## config.mk

```make
export PLATFORM = ihp-sg13g2
export DESIGN_NAME = sd_decimator
export DESIGN_NICKNAME = d
export VERILOG_FILES = /design/src/rtl/sd_decimator.sv
export SDC_FILE = /design/constraint.sdc
export NUM_CORES = 1
export LEC_CHECK = 0
export BUFFER_PORTS_ARGS = -buffer_cell sg13g2_buf_4
export CORE_UTILIZATION = 55
export DETAILED_ROUTE_END_ITERATION = 6
export GPL_ROUTABILITY_DRIVEN = 0
export PLACE_DENSITY = 0.89
export SETUP_SLACK_MARGIN = 0.15
export SLEW_MARGIN = 30
export SYNTH_ARGS = -nofsm -noshare
export SYNTH_HDL_FRONTEND = slang
export SYNTH_SLANG_ARGS = --single-unit
```

## constraint.sdc

```tcl
create_clock -name clk -period 2.3 [get_ports clk]
set_clock_uncertainty 0.2 [all_clocks]
set_input_delay 0.23 -clock clk [delete_from_list [all_inputs] [get_ports clk]]
set_output_delay 0.23 -clock clk [all_outputs]
set_load 0.01 [all_outputs]
```

## src/rtl/sd_decimator.sv

```systemverilog
// Sigma-delta decimator: first-order 1-bit modulator front end with an
// external RC integrator. The comparator output is synchronized and
// re-registered as the feedback bit. That feedback bit is counted over a
// window of 2^C_OSR_LOG2 clocks to form one sample, which is handed over
// through a valid/ack handshake with a sticky overrun flag.
`timescale 1ns/1ps

module sd_decimator #(
   parameter int C_CLK_FRQ      = 100_000_000,
   parameter int C_SAMPLE_WIDTH = 8,
   parameter int C_OSR_LOG2     = 8
) (
   input  logic                      clk,
   input  logic                      rstb,
   input  logic                      enable,
   input  logic                      sdIn,
   output logic                      sdFb,
   output logic                      valid,
   input  logic                      ack,
   output logic [C_SAMPLE_WIDTH-1:0] data,
   output logic                      error
);

   localparam int C_SHIFT = C_OSR_LOG2 - C_SAMPLE_WIDTH;
   localparam logic [C_OSR_LOG2-1:0] C_CNT_MAX  = {C_OSR_LOG2{1'b1}};
   localparam logic [C_OSR_LOG2-1:0] C_CNT_ZERO = {C_OSR_LOG2{1'b0}};
   localparam logic [C_OSR_LOG2-1:0] C_CNT_ONE  = C_OSR_LOG2'(1'b1);
   localparam logic [C_OSR_LOG2:0]   C_ACC_ZERO = {(C_OSR_LOG2+1){1'b0}};

   // Elaboration-time guard on the parameter set; the clock frequency only
   // has to be meaningful, it does not shape any logic.
   if ((C_OSR_LOG2 < C_SAMPLE_WIDTH) || (C_SAMPLE_WIDTH < 1) || (C_CLK_FRQ <= 0)) begin : gBadParam
      $error("sd_decimator: illegal parameters (need C_OSR_LOG2 >= C_SAMPLE_WIDTH >= 1, C_CLK_FRQ > 0)");
   end

   typedef enum logic [0:0] {
      IDLE = 1'b0,
      RUN  = 1'b1
   } state_t;

   state_t                    state_r;
   state_t                    stateNext_s;
   logic                      sync1_r;
   logic                      sync2_r;
   logic                      sdFb_r;
   logic [C_OSR_LOG2-1:0]     cnt_r;
   logic [C_OSR_LOG2-1:0]     cntNext_s;
   logic [C_OSR_LOG2:0]       acc_r;
   logic [C_OSR_LOG2:0]       accNext_s;
   logic [C_OSR_LOG2:0]       total_s;
   logic                      winDone_s;
   logic [C_SAMPLE_WIDTH-1:0] sample_s;
   logic [C_SAMPLE_WIDTH-1:0] data_r;
   logic [C_SAMPLE_WIDTH-1:0] dataNext_s;
   logic                      valid_r;
   logic                      validNext_s;
   logic                      error_r;
   logic                      errorNext_s;

   // Scale a full-window ones count to the sample width. A window of all
   // ones counts to 2^C_OSR_LOG2, which does not fit and is clamped.
   function automatic logic [C_SAMPLE_WIDTH-1:0] scaleSample(input logic [C_OSR_LOG2:0] total);
      logic [C_OSR_LOG2:0] shifted;
      shifted = total >> C_SHIFT;
      if (total[C_OSR_LOG2]) begin
         return {C_SAMPLE_WIDTH{1'b1}};
      end else begin
         return shifted[C_SAMPLE_WIDTH-1:0];
      end
   endfunction

   assign total_s  = acc_r + {C_CNT_ZERO, sdFb_r};
   assign sample_s = scaleSample(total_s);

   // Two-flop synchronizer for the comparator; the third flop is the feedback bit.
   always_ff @(posedge clk or negedge rstb) begin
      if (!rstb) begin
         sync1_r <= 1'b0;
         sync2_r <= 1'b0;
         sdFb_r  <= 1'b0;
      end else begin
         sync1_r <= sdIn;
         sync2_r <= sync1_r;
         sdFb_r  <= sync2_r;
      end
   end

   // Window sequencing: IDLE holds the count clear, RUN accumulates the feedback bit.
   always_comb begin
      stateNext_s = state_r;
      cntNext_s   = cnt_r;
      accNext_s   = acc_r;
      winDone_s   = 1'b0;
      case (state_r)
         IDLE: begin
            if (enable) begin
               // The enabling edge is already the first window clock.
               stateNext_s = RUN;
               cntNext_s   = cnt_r + C_CNT_ONE;
               accNext_s   = total_s;
            end else begin
               cntNext_s   = C_CNT_ZERO;
               accNext_s   = C_ACC_ZERO;
            end
         end
         RUN: begin
            if (!enable) begin
               // Partial window is thrown away.
               stateNext_s = IDLE;
               cntNext_s   = C_CNT_ZERO;
               accNext_s   = C_ACC_ZERO;
            end else if (cnt_r == C_CNT_MAX) begin
               winDone_s   = 1'b1;
               cntNext_s   = C_CNT_ZERO;
               accNext_s   = C_ACC_ZERO;
            end else begin
               cntNext_s   = cnt_r + C_CNT_ONE;
               accNext_s   = total_s;
            end
         end
         default: begin
            stateNext_s = IDLE;
            cntNext_s   = C_CNT_ZERO;
            accNext_s   = C_ACC_ZERO;
         end
      endcase
   end

   // Sample handover: load when the slot is free or freed on this edge, else flag overrun.
   always_comb begin
      dataNext_s  = data_r;
      validNext_s = valid_r;
      errorNext_s = error_r;
      if (winDone_s) begin
         if (!valid_r || ack) begin
            dataNext_s  = sample_s;
            validNext_s = 1'b1;
            errorNext_s = 1'b0;
         end else begin
            errorNext_s = 1'b1;
         end
      end else if (valid_r && ack) begin
         validNext_s = 1'b0;
         errorNext_s = 1'b0;
      end else begin
         dataNext_s  = data_r;
         validNext_s = valid_r;
         errorNext_s = error_r;
      end
   end

   // State, window counter and accumulator registers.
   always_ff @(posedge clk or negedge rstb) begin
      if (!rstb) begin
         state_r <= IDLE;
         cnt_r   <= C_CNT_ZERO;
         acc_r   <= C_ACC_ZERO;
      end else begin
         state_r <= stateNext_s;
         cnt_r   <= cntNext_s;
         acc_r   <= accNext_s;
      end
   end

   // Output sample, valid and sticky overrun registers.
   always_ff @(posedge clk or negedge rstb) begin
      if (!rstb) begin
         data_r  <= {C_SAMPLE_WIDTH{1'b0}};
         valid_r <= 1'b0;
         error_r <= 1'b0;
      end else begin
         data_r  <= dataNext_s;
         valid_r <= validNext_s;
         error_r <= errorNext_s;
      end
   end

   assign sdFb  = sdFb_r;
   assign valid = valid_r;
   assign data  = data_r;
   assign error = error_r;

endmodule

```

==> impl_metrics.tcl, run 1 <==
set metrics [dict create \
    clk_latency_ps 230 \
    min_to "sync2_r" \
    worst_slew_pin_slew_ps 320 \
    clockBufferDepth 2 \
    status "completed" \
    area_growth_pct 11.7 \
    post_drt_wl_per_cell_um 24.3 \
    seq_area_frac_synth_pct 58.5 \
    ant_nets 0 \
    synth.distinct_cells 23 \
    synth_flop_cell "dfrbpq_1" \
    critPathMaxFanout 8 \
    relSlewSlack_pct 87.2 \
    core_mm2 0.00438 \
    ctsHoldBuffers 3 \
    max_stage_delay_ps 350 \
    drv_fanout 0 \
    cap_violations 0 \
    cts_tree "done" \
    avgSynthCellArea_um2 20.6 \
    nWellTaps 0 \
    r2r-start "cnt_r[0]" \
    nNetsFinal 164 \
    r2r_cells 5 \
    place_ws_ps 788 \
    end_kind "register" \
    worstSetupStartpoint "enable" \
    cp_slowest_cell "dlygate4sd3_1" \
    cts_resized 0 \
    rr_endpoint "data[5]" \
    period_minus_slack_ps 1660 \
    pin_count 16 \
    critical_path_class "in -> reg" \
    peakVddDrop_mv 1.71 \
    wl_metal2_um 2260 \
    required_ps 2190 \
    final_common_cell "dfrbpq_1" \
    cts_setup_buffers 0 \
    via_per_inst 6.37 \
    mostFrequentLayoutCells "31 x dfrbpq_1, 18 x a21oi_1, 15 x buf_4, 9 x buf_2, 9 x buf_1" \
    hold_class "reg -> reg" \
    p_total_mw 0.963 \
    multi_input_area_um2 934 \
    reg2reg_slack_ps 760 \
    die_w_um 104 \
    cts.clk_slew.worst_paths_ps 50 \
    yosysWarnings 1 \
    n_fill_cell 194 \
    min_from "sync1_r" \
    synth_nets 131 \
    drt_first_pass_iters 4 \
    drtIter0Drc 73 \
    wl_metal3_um 1450 \
    cp_common_cell "and4_1" \
    regArea_mm2 0.00152 \
    setup_ws_ps 636 \
    syn_inst 126 \
    gr-total-overflow 0 \
    rsz0062_at_grt "no" \
    cts_sinks 31 \
    setup_viol 0 \
    power_density_mw_per_mm2 332 \
    path_cells "dlygate4sd3_1 > buf_4 > and4_1 > and4_1 > buf_1 > and4_1 > a21oi_1" \
    drcViolationCount 0 \
    timing.fmax_mhz 601 \
    leakagePower_nw 113 \
    cts_made_buffers 9 \
    die-area_mm2 0.0108 \
    hold_depth 0 \
    route.metal4.wl_um 132 \
    grt_pass1_wl_um 6350 \
    vias 1006 \
    drive_above_1_share_pct 15.8 \
    grt_max_degree 9 \
    ys_ff_latch 31 \
    grt_pass1_vias 991 \
    start_util_pct 59.2 \
    hpwl_um 2970 \
    worstSetupStartpointType "input pin" \
    rows 17 \
    syn_area_mm2 0.00259 \
    routed_wl_um 3840 \
    port_buffers 15 \
    cts-root-buf "buf_2" \
    die_h_um 104 \
    setup_tns_ps 0 \
    fin_crit_sh_pct 72.3 \
    antenna_found_initial 0 \
    h-tree-depth 3 \
    cp.arrival_ps 1550 \
    finalHoldViolations 0 \
    track_usage_pct 5.58 \
    diodes 0 \
    report.final.slew_viol_count 0 \
]
[sequential cells by signal (all words and copies together) (netlist names)]
register  flops
cnt_r         8
error         1
sync1_r       1
sync2_r       1
acc_r         9
state_r       1
valid         1
data          8
sdFb          1
[per-layer routing]
| metal | track usage (%) | vias to the layer above | share of wire, % |
|---|---|---|---|
| Metal1 | - | 528 | - |
| Metal2 | 16.3 | 447 | 59 |
| Metal3 | 7.23 | 31 | 38 |
| Metal4 | 0 | 0 | 3.4 |
| Metal5 | 0 | - | 0 |
[cell usage after synthesis, types with 2 or more instances]
master,instances,area share (%)
mux2_1,2,1.4
a21oi_1,18,6.3
buf_8,2,1.8
and2_1,8,2.8
nand3b_1,2,0.98
xnor2_1,7,3.9
buf_4,2,1.1
dfrbpq_1,31,59
o21ai_1,5,1.7
nor2_1,6,1.7
nand2_1,7,2.0
nand3_1,6,2.1
and4_1,7,3.9
xor2_1,6,3.4
nand4_1,4,1.7
inv_1,2,0.42
and3_1,5,2.4
[through the flow]
| stage | instance area (um2) | hold slack, ps | utilization [%] | std cells |
|---|---|---|---|---|
| finish | 2900 | 0.289 | 66.2 | 158 |
| floorplan | 2590 | -16.4 | - | 126 |
| CTS | 2880 | 0.290 | 65.8 | 157 |
| global placement | 2750 | -14.4 | 62.7 | 144 |
| global route | 2900 | 5.65 | 66.2 | 158 |
| detailed placement | 2750 | -13.1 | 62.7 | 144 |
[worst max-delay path: cells and delay by family]
kind,cells,cell delay (ps)
AOI/OAI and AO/OA,1,70
and+or+nand+nor,3,620
buffers and inverters,3,630
[cells by family (layout without fill, tap and decap cells)]
family	count (synthesis)	in the layout	synth area share, %
AOI/OAI and AO/OA	23	23	8.04
DFF	31	31	58.5
xor gates and xnor gates	13	13	7.27
and+or+nand+nor	49	49	19.3
muxes	2	2	1.40
buffers and inverters	8	40	5.45
[worst max path at each step]
stage                          to  slack [ps]
final                     data[5]         640
after global routing      data[5]         590
after CTS                 data[5]         660
after detailed placement  data[7]         790
after global placement    data[7]         840
after floorplan           data[3]        1030
[area by class of cell]
class	count	area share, %
timing repair buffer	28	12.0
multi-input combinational	87	32.2
clock buffer	9	2.82
clock inverter	1	0.188
sequential	31	52.4
inverter	2	0.375
[power by group]
part	switching [mW]	internal [mW]	total, mW
Sequential	0.00639	0.733	0.740
Clock	0.114	0.0777	0.192
Combinational	0.0158	0.0153	0.0311
(Power assumes the default switching activity.)
==> run 2: changes to the inputs <==
--- a/config.mk
+++ b/config.mk
@@ -6,10 +6,10 @@
 export NUM_CORES = 1
 export LEC_CHECK = 0
 export BUFFER_PORTS_ARGS = -buffer_cell sg13g2_buf_4
-export CORE_UTILIZATION = 55
+export CORE_UTILIZATION = 51
 export DETAILED_ROUTE_END_ITERATION = 6
 export GPL_ROUTABILITY_DRIVEN = 0
-export PLACE_DENSITY = 0.89
+export PLACE_DENSITY = 0.87
 export SETUP_SLACK_MARGIN = 0.15
 export SLEW_MARGIN = 30
 export SYNTH_ARGS = -nofsm -noshare
==> constraint.sdc (replaced) <==
create_clock -name clk -period 1.5 [get_ports clk]
set_clock_uncertainty 0.2 [all_clocks]
set_input_delay 0.15 -clock clk [delete_from_list [all_inputs] [get_ports clk]]
set_output_delay 0.15 -clock clk [all_outputs]
set_load 0.01 [all_outputs]
==> impl_metrics.tcl, run 2 (synthesis gave the netlist of run 1 again) <==
set metrics [dict create \
    end_kind "register" \
    track_usage_pct 5.88 \
    nWellTaps 0 \
    final_common_cell "dfrbpq_1" \
    drt_first_pass_iters 4 \
    drive_above_1_share_pct 21.4 \
    cts_sinks 31 \
    routed_wl_um 4280 \
    cts_made_buffers 9 \
    largest_reg_flops 9 \
    h-tree-depth 3 \
    report.final.slew_viol_count 0 \
    regArea_mm2 0.00153 \
    gr-total-overflow 0 \
    route.metal4.wl_um 184 \
    rsz0062_at_grt "yes" \
    grt_pass1_vias 1088 \
    start_util_pct 53.7 \
    grt_pass1_wl_um 6950 \
    leakagePower_nw 128 \
    peakVddDrop_mv 4.78 \
    core_mm2 0.00483 \
    cts.clk_slew.worst_paths_ps 40 \
    status "completed" \
    die_h_um 106 \
    port_buffers 15 \
    critical_path_class "reg -> reg" \
    pin_count 16 \
    top_register "acc_r" \
    cts-root-buf "buf_4" \
    mostFrequentLayoutCells "27 x dfrbpq_1, 25 x buf_4, 18 x a21oi_1, 16 x buf_1, 8 x and2_1" \
    rows 18 \
    die-area_mm2 0.0113 \
    critPathMaxFanout 7 \
    vias 1091 \
    power_density_mw_per_mm2 513 \
    setup_viol 0 \
    drv_fanout 0 \
    diodes 0 \
    routed.top_layer "Metal4" \
    worstSetupStartpointType "register" \
    dpl.cell_count 149 \
    area_growth_pct 20.7 \
    grt_max_degree 9 \
    clk_latency_ps 220 \
    drtIter0Drc 118 \
    path_cells "and4_1 > and4_2 > buf_2 > and3_1 > a21oi_1" \
    worst_slew_pin_slew_ps 220 \
    required_ps 1390 \
    period_minus_slack_ps 1300 \
    setup_tns_ps 0 \
    cpLargestDelayFamily "simple AND/OR/NAND/NOR gates" \
    hold_class "in -> reg" \
    cts_tree "done" \
    die_w_um 106 \
    cp.arrival_ps 1190 \
    antenna_found_initial 0 \
    cap_violations 0 \
    crit_buf_inv 1 \
    clockBufferDepth 2 \
    finalHoldViolations 0 \
    timing.fmax_mhz 770 \
    cp_slowest_cell "and4_2" \
    nNetsFinal 179 \
    n_fill_cell 232 \
    post_drt_wl_per_cell_um 24.7 \
    relSlewSlack_pct 91.2 \
    max_stage_delay_ps 260 \
    wl_metal3_um 1540 \
    via_per_inst 6.31 \
    hpwl_um 2980 \
    wl_metal2_um 2560 \
    fin_crit_sh_pct 86.6 \
    drcViolationCount 0 \
    multi_input_area_um2 938 \
    final_cells 173 \
    ant_nets 0 \
]
-- run 2: metal layers --
metal,GRT usage (%),up-vias
Metal5,0,-
Metal4,0.130,0
Metal3,7.78,37
Metal2,16.8,490
Metal1,-,564
-- run 2: where the power goes --
| part | internal [mW] | switching, mW | total [mW] |
|---|---|---|---|
| logic | 0.0296 | 0.0281 | 0.0578 |
| registers | 1.13 | 0.00848 | 1.14 |
| clock network | 0.221 | 0.189 | 0.409 |
| total | 1.38 | 0.225 | 1.61 |
-- run 2: worst register-to-register path, stage delays in order (launching register included) --
cell	delay (ps)
dfrbpq_1	210
and4_1	200
and4_2	260
buf_2	130
and3_1	120
a21oi_1	60
-- run 2: worst paths after layout --
kind                       slack, ps      from  depth (start not counted)        to
max                              200  cnt_r[7]                          5   data[3]
min                               60    enable                          4     valid
max in group asynchronous        510      rstb                          3  acc_r[6]
min reg2reg                       90   data[6]                          2   data[6]
max reg2reg                      200  cnt_r[7]                          5   data[3]
min in group asynchronous        300      rstb                          2  cnt_r[6]
-- run 2: repair_timing --
action                                  4_1_cts  5_1_grt
hold buffers                                  6        0
endpoints found under the hold margin        13        0
pin swaps                                     0        4
endpoints found under the setup margin       10       18
resized for setup                             2       11
gates cloned                                  0        0
setup buffers                                 0        8
-- run 2: cell type report --
type,instances,area share (%)
Sequential cell,31,48.7
Multi-Input combinational cell,87,30.0
Timing Repair Buffer,43,16.6
Clock buffer,9,4.17
Inverter,2,0.348
Clock inverter,1,0.174
-- run 2: through the flow --
step | setup slack, ps | power, mW | hold WS [ps] | cell area [um2] | util (%)
6_report | 201 | 1.61 | 60.6 | 3130 | 64.8
3_5_place_dp | 120 | 1.19 | -14.4 | 2780 | 57.6
3_3_place_gp | 184 | 1.19 | -14.9 | 2780 | 57.6
4_1_cts | 156 | 1.61 | 53.3 | 3020 | 62.5
2_1_floorplan | 227 | 1.17 | -17.8 | 2590 | -
5_1_grt | 136 | 1.66 | 68.7 | 3130 | 64.8
==> run 3: changes to the inputs <==
--- a/config.mk
+++ b/config.mk
@@ -9,6 +9,7 @@
 export CORE_UTILIZATION = 51
 export DETAILED_ROUTE_END_ITERATION = 6
 export GPL_ROUTABILITY_DRIVEN = 0
+export MAX_ROUTING_LAYER = Metal4
 export PLACE_DENSITY = 0.87
 export SETUP_SLACK_MARGIN = 0.15
 export SLEW_MARGIN = 30
==> impl_metrics.tcl, run 3 (synthesis gave the netlist of run 1 again) <==
set metrics [dict create \
    rr_endpoint "data[3]" \
    cp_slowest_cell "and4_2" \
    die-area_mm2 0.0113 \
    worstSetupStartpoint "cnt_r[1]" \
    rows 18 \
    drive_above_1_share_pct 21.4 \
    critPathMaxFanout 7 \
    nWellTaps 0 \
    top_register "acc_r" \
    clockBufferDepth 2 \
    core_mm2 0.00483 \
    report.final.slew_viol_count 0 \
    post_drt_wl_per_cell_um 24.8 \
    wl_metal2_um 2520 \
    hold_class "in -> reg" \
    path_cells "and4_1 > and4_2 > buf_2 > and3_1 > a21oi_1" \
    gr-total-overflow 0 \
    relSlewSlack_pct 91.2 \
    drcViolationCount 0 \
    max_stage_delay_ps 280 \
    cts_sinks 31 \
    largest_reg_flops 9 \
    h-tree-depth 3 \
    crit_buf_inv 1 \
    vias 1078 \
    fin_crit_sh_pct 86.9 \
    cts_tree "done" \
    cts_made_buffers 9 \
    setup_tns_ps 0 \
    cap_violations 0 \
    cp.arrival_ps 1200 \
    final_common_cell "dfrbpq_1" \
    hold_depth 4 \
    peakVddDrop_mv 4.78 \
    track_usage_pct 8.19 \
    setup_viol 0 \
    worstSetupStartpointType "register" \
    end_kind "register" \
    antenna_found_initial 0 \
    cts.clk_slew.worst_paths_ps 40 \
    final_cells 173 \
    placed_cell_area_mm2 0.00278 \
    grt_max_degree 9 \
    die_h_um 106 \
    cpLargestDelayFamily "simple AND/OR/NAND/NOR gates" \
    via_per_inst 6.23 \
    p_total_mw 1.61 \
    critical_path_class "reg -> reg" \
    required_ps 1390 \
    drv_fanout 0 \
    start_util_pct 53.7 \
    grt_pass1_wl_um 6960 \
    min_to "valid" \
    drt_first_pass_iters 4 \
    worst_slew_pin_slew_ps 221 \
    ant_nets 0 \
    r2r_cells 5 \
    drtIter0Drc 119 \
    min_from "enable" \
    hpwl_um 2980 \
    route.metal4.wl_um 160 \
    port_buffers 15 \
    clk_latency_ps 220 \
    cts-root-buf "buf_4" \
    n_fill_cell 232 \
    die_w_um 106 \
    wl_metal3_um 1600 \
    finalHoldViolations 0 \
    diodes 0 \
    period_minus_slack_ps 1300 \
    pin_count 16 \
    power_density_mw_per_mm2 513 \
    timing.fmax_mhz 767 \
    rsz0062_at_grt "yes" \
    r2r-start "cnt_r[1]" \
    reg2reg_slack_ps 200 \
    leakagePower_nw 128 \
    routed_wl_um 4280 \
    status "completed" \
    dpl.cell_count 149 \
    area_growth_pct 20.7 \
    mostFrequentLayoutCells "27 x dfrbpq_1, 25 x buf_4, 18 x a21oi_1, 16 x buf_1, 8 x and2_1" \
    grt_pass1_vias 1097 \
    nNetsFinal 179 \
    final_cell_area_mm2 0.00313 \
]
==> run 3: how the worst max path moves through the flow <==
stage / to / slack, ps / cells after the start
CTS: acc_r[5] / 160 / 6
finish: data[3] / 200 / 5
global route: acc_r[4] / 140 / 6
global placement: data[3] / 180 / 6
detailed placement: acc_r[6] / 120 / 6
floorplan: data[3] / 230 / 7
==> run 3: worst reg2reg max path: cells and delay by family (launching register included) <==
kind	cells	stage delay [ps]
compound gates	1	60
buf+inv	1	130
flops	1	190
simple gates	3	590
==> run 3: per-stage QoR <==
step                      setup slack [ps]  hold WS (ps)  utilization, %
final                                  196          60.5            64.8
after detailed placement               120         -14.4            57.6
after floorplan                        227         -17.8               -
after global routing                   137          66.6            64.8
after global placement                 184         -14.9            57.6
after CTS                              156          53.3            62.5
==> run 3: timing repair <==
item	CTS	global route
endpoints found under the setup margin	10	18
gates cloned	0	0
hold buffers	6	0
setup buffers	0	8
hold endpoints to repair	13	0
resized for setup	2	11
pin swaps	0	4
==> run 3: area by class of cell <==
cell class              instances  area [um2]  area share [%]
repair buffers                 43         521            16.6
clock inverters                 1        5.44           0.174
multi-input cells              87         938            30.0
clock buffers                   9         131            4.17
inverters                       2        10.9           0.348
flip-flops and latches         31        1530            48.7
==> run 3: metal layers <==
layer	global-route usage [%]	share of wire, %
Metal5	-	0
Metal3	8.41	37
Metal2	16.0	59
Metal4	0.130	3.7
==> run 3: report_power, final <==
part | switching, mW | internal [mW]
Combinational | 0.0280 | 0.0296
Clock | 0.188 | 0.221
Sequential | 0.00852 | 1.13
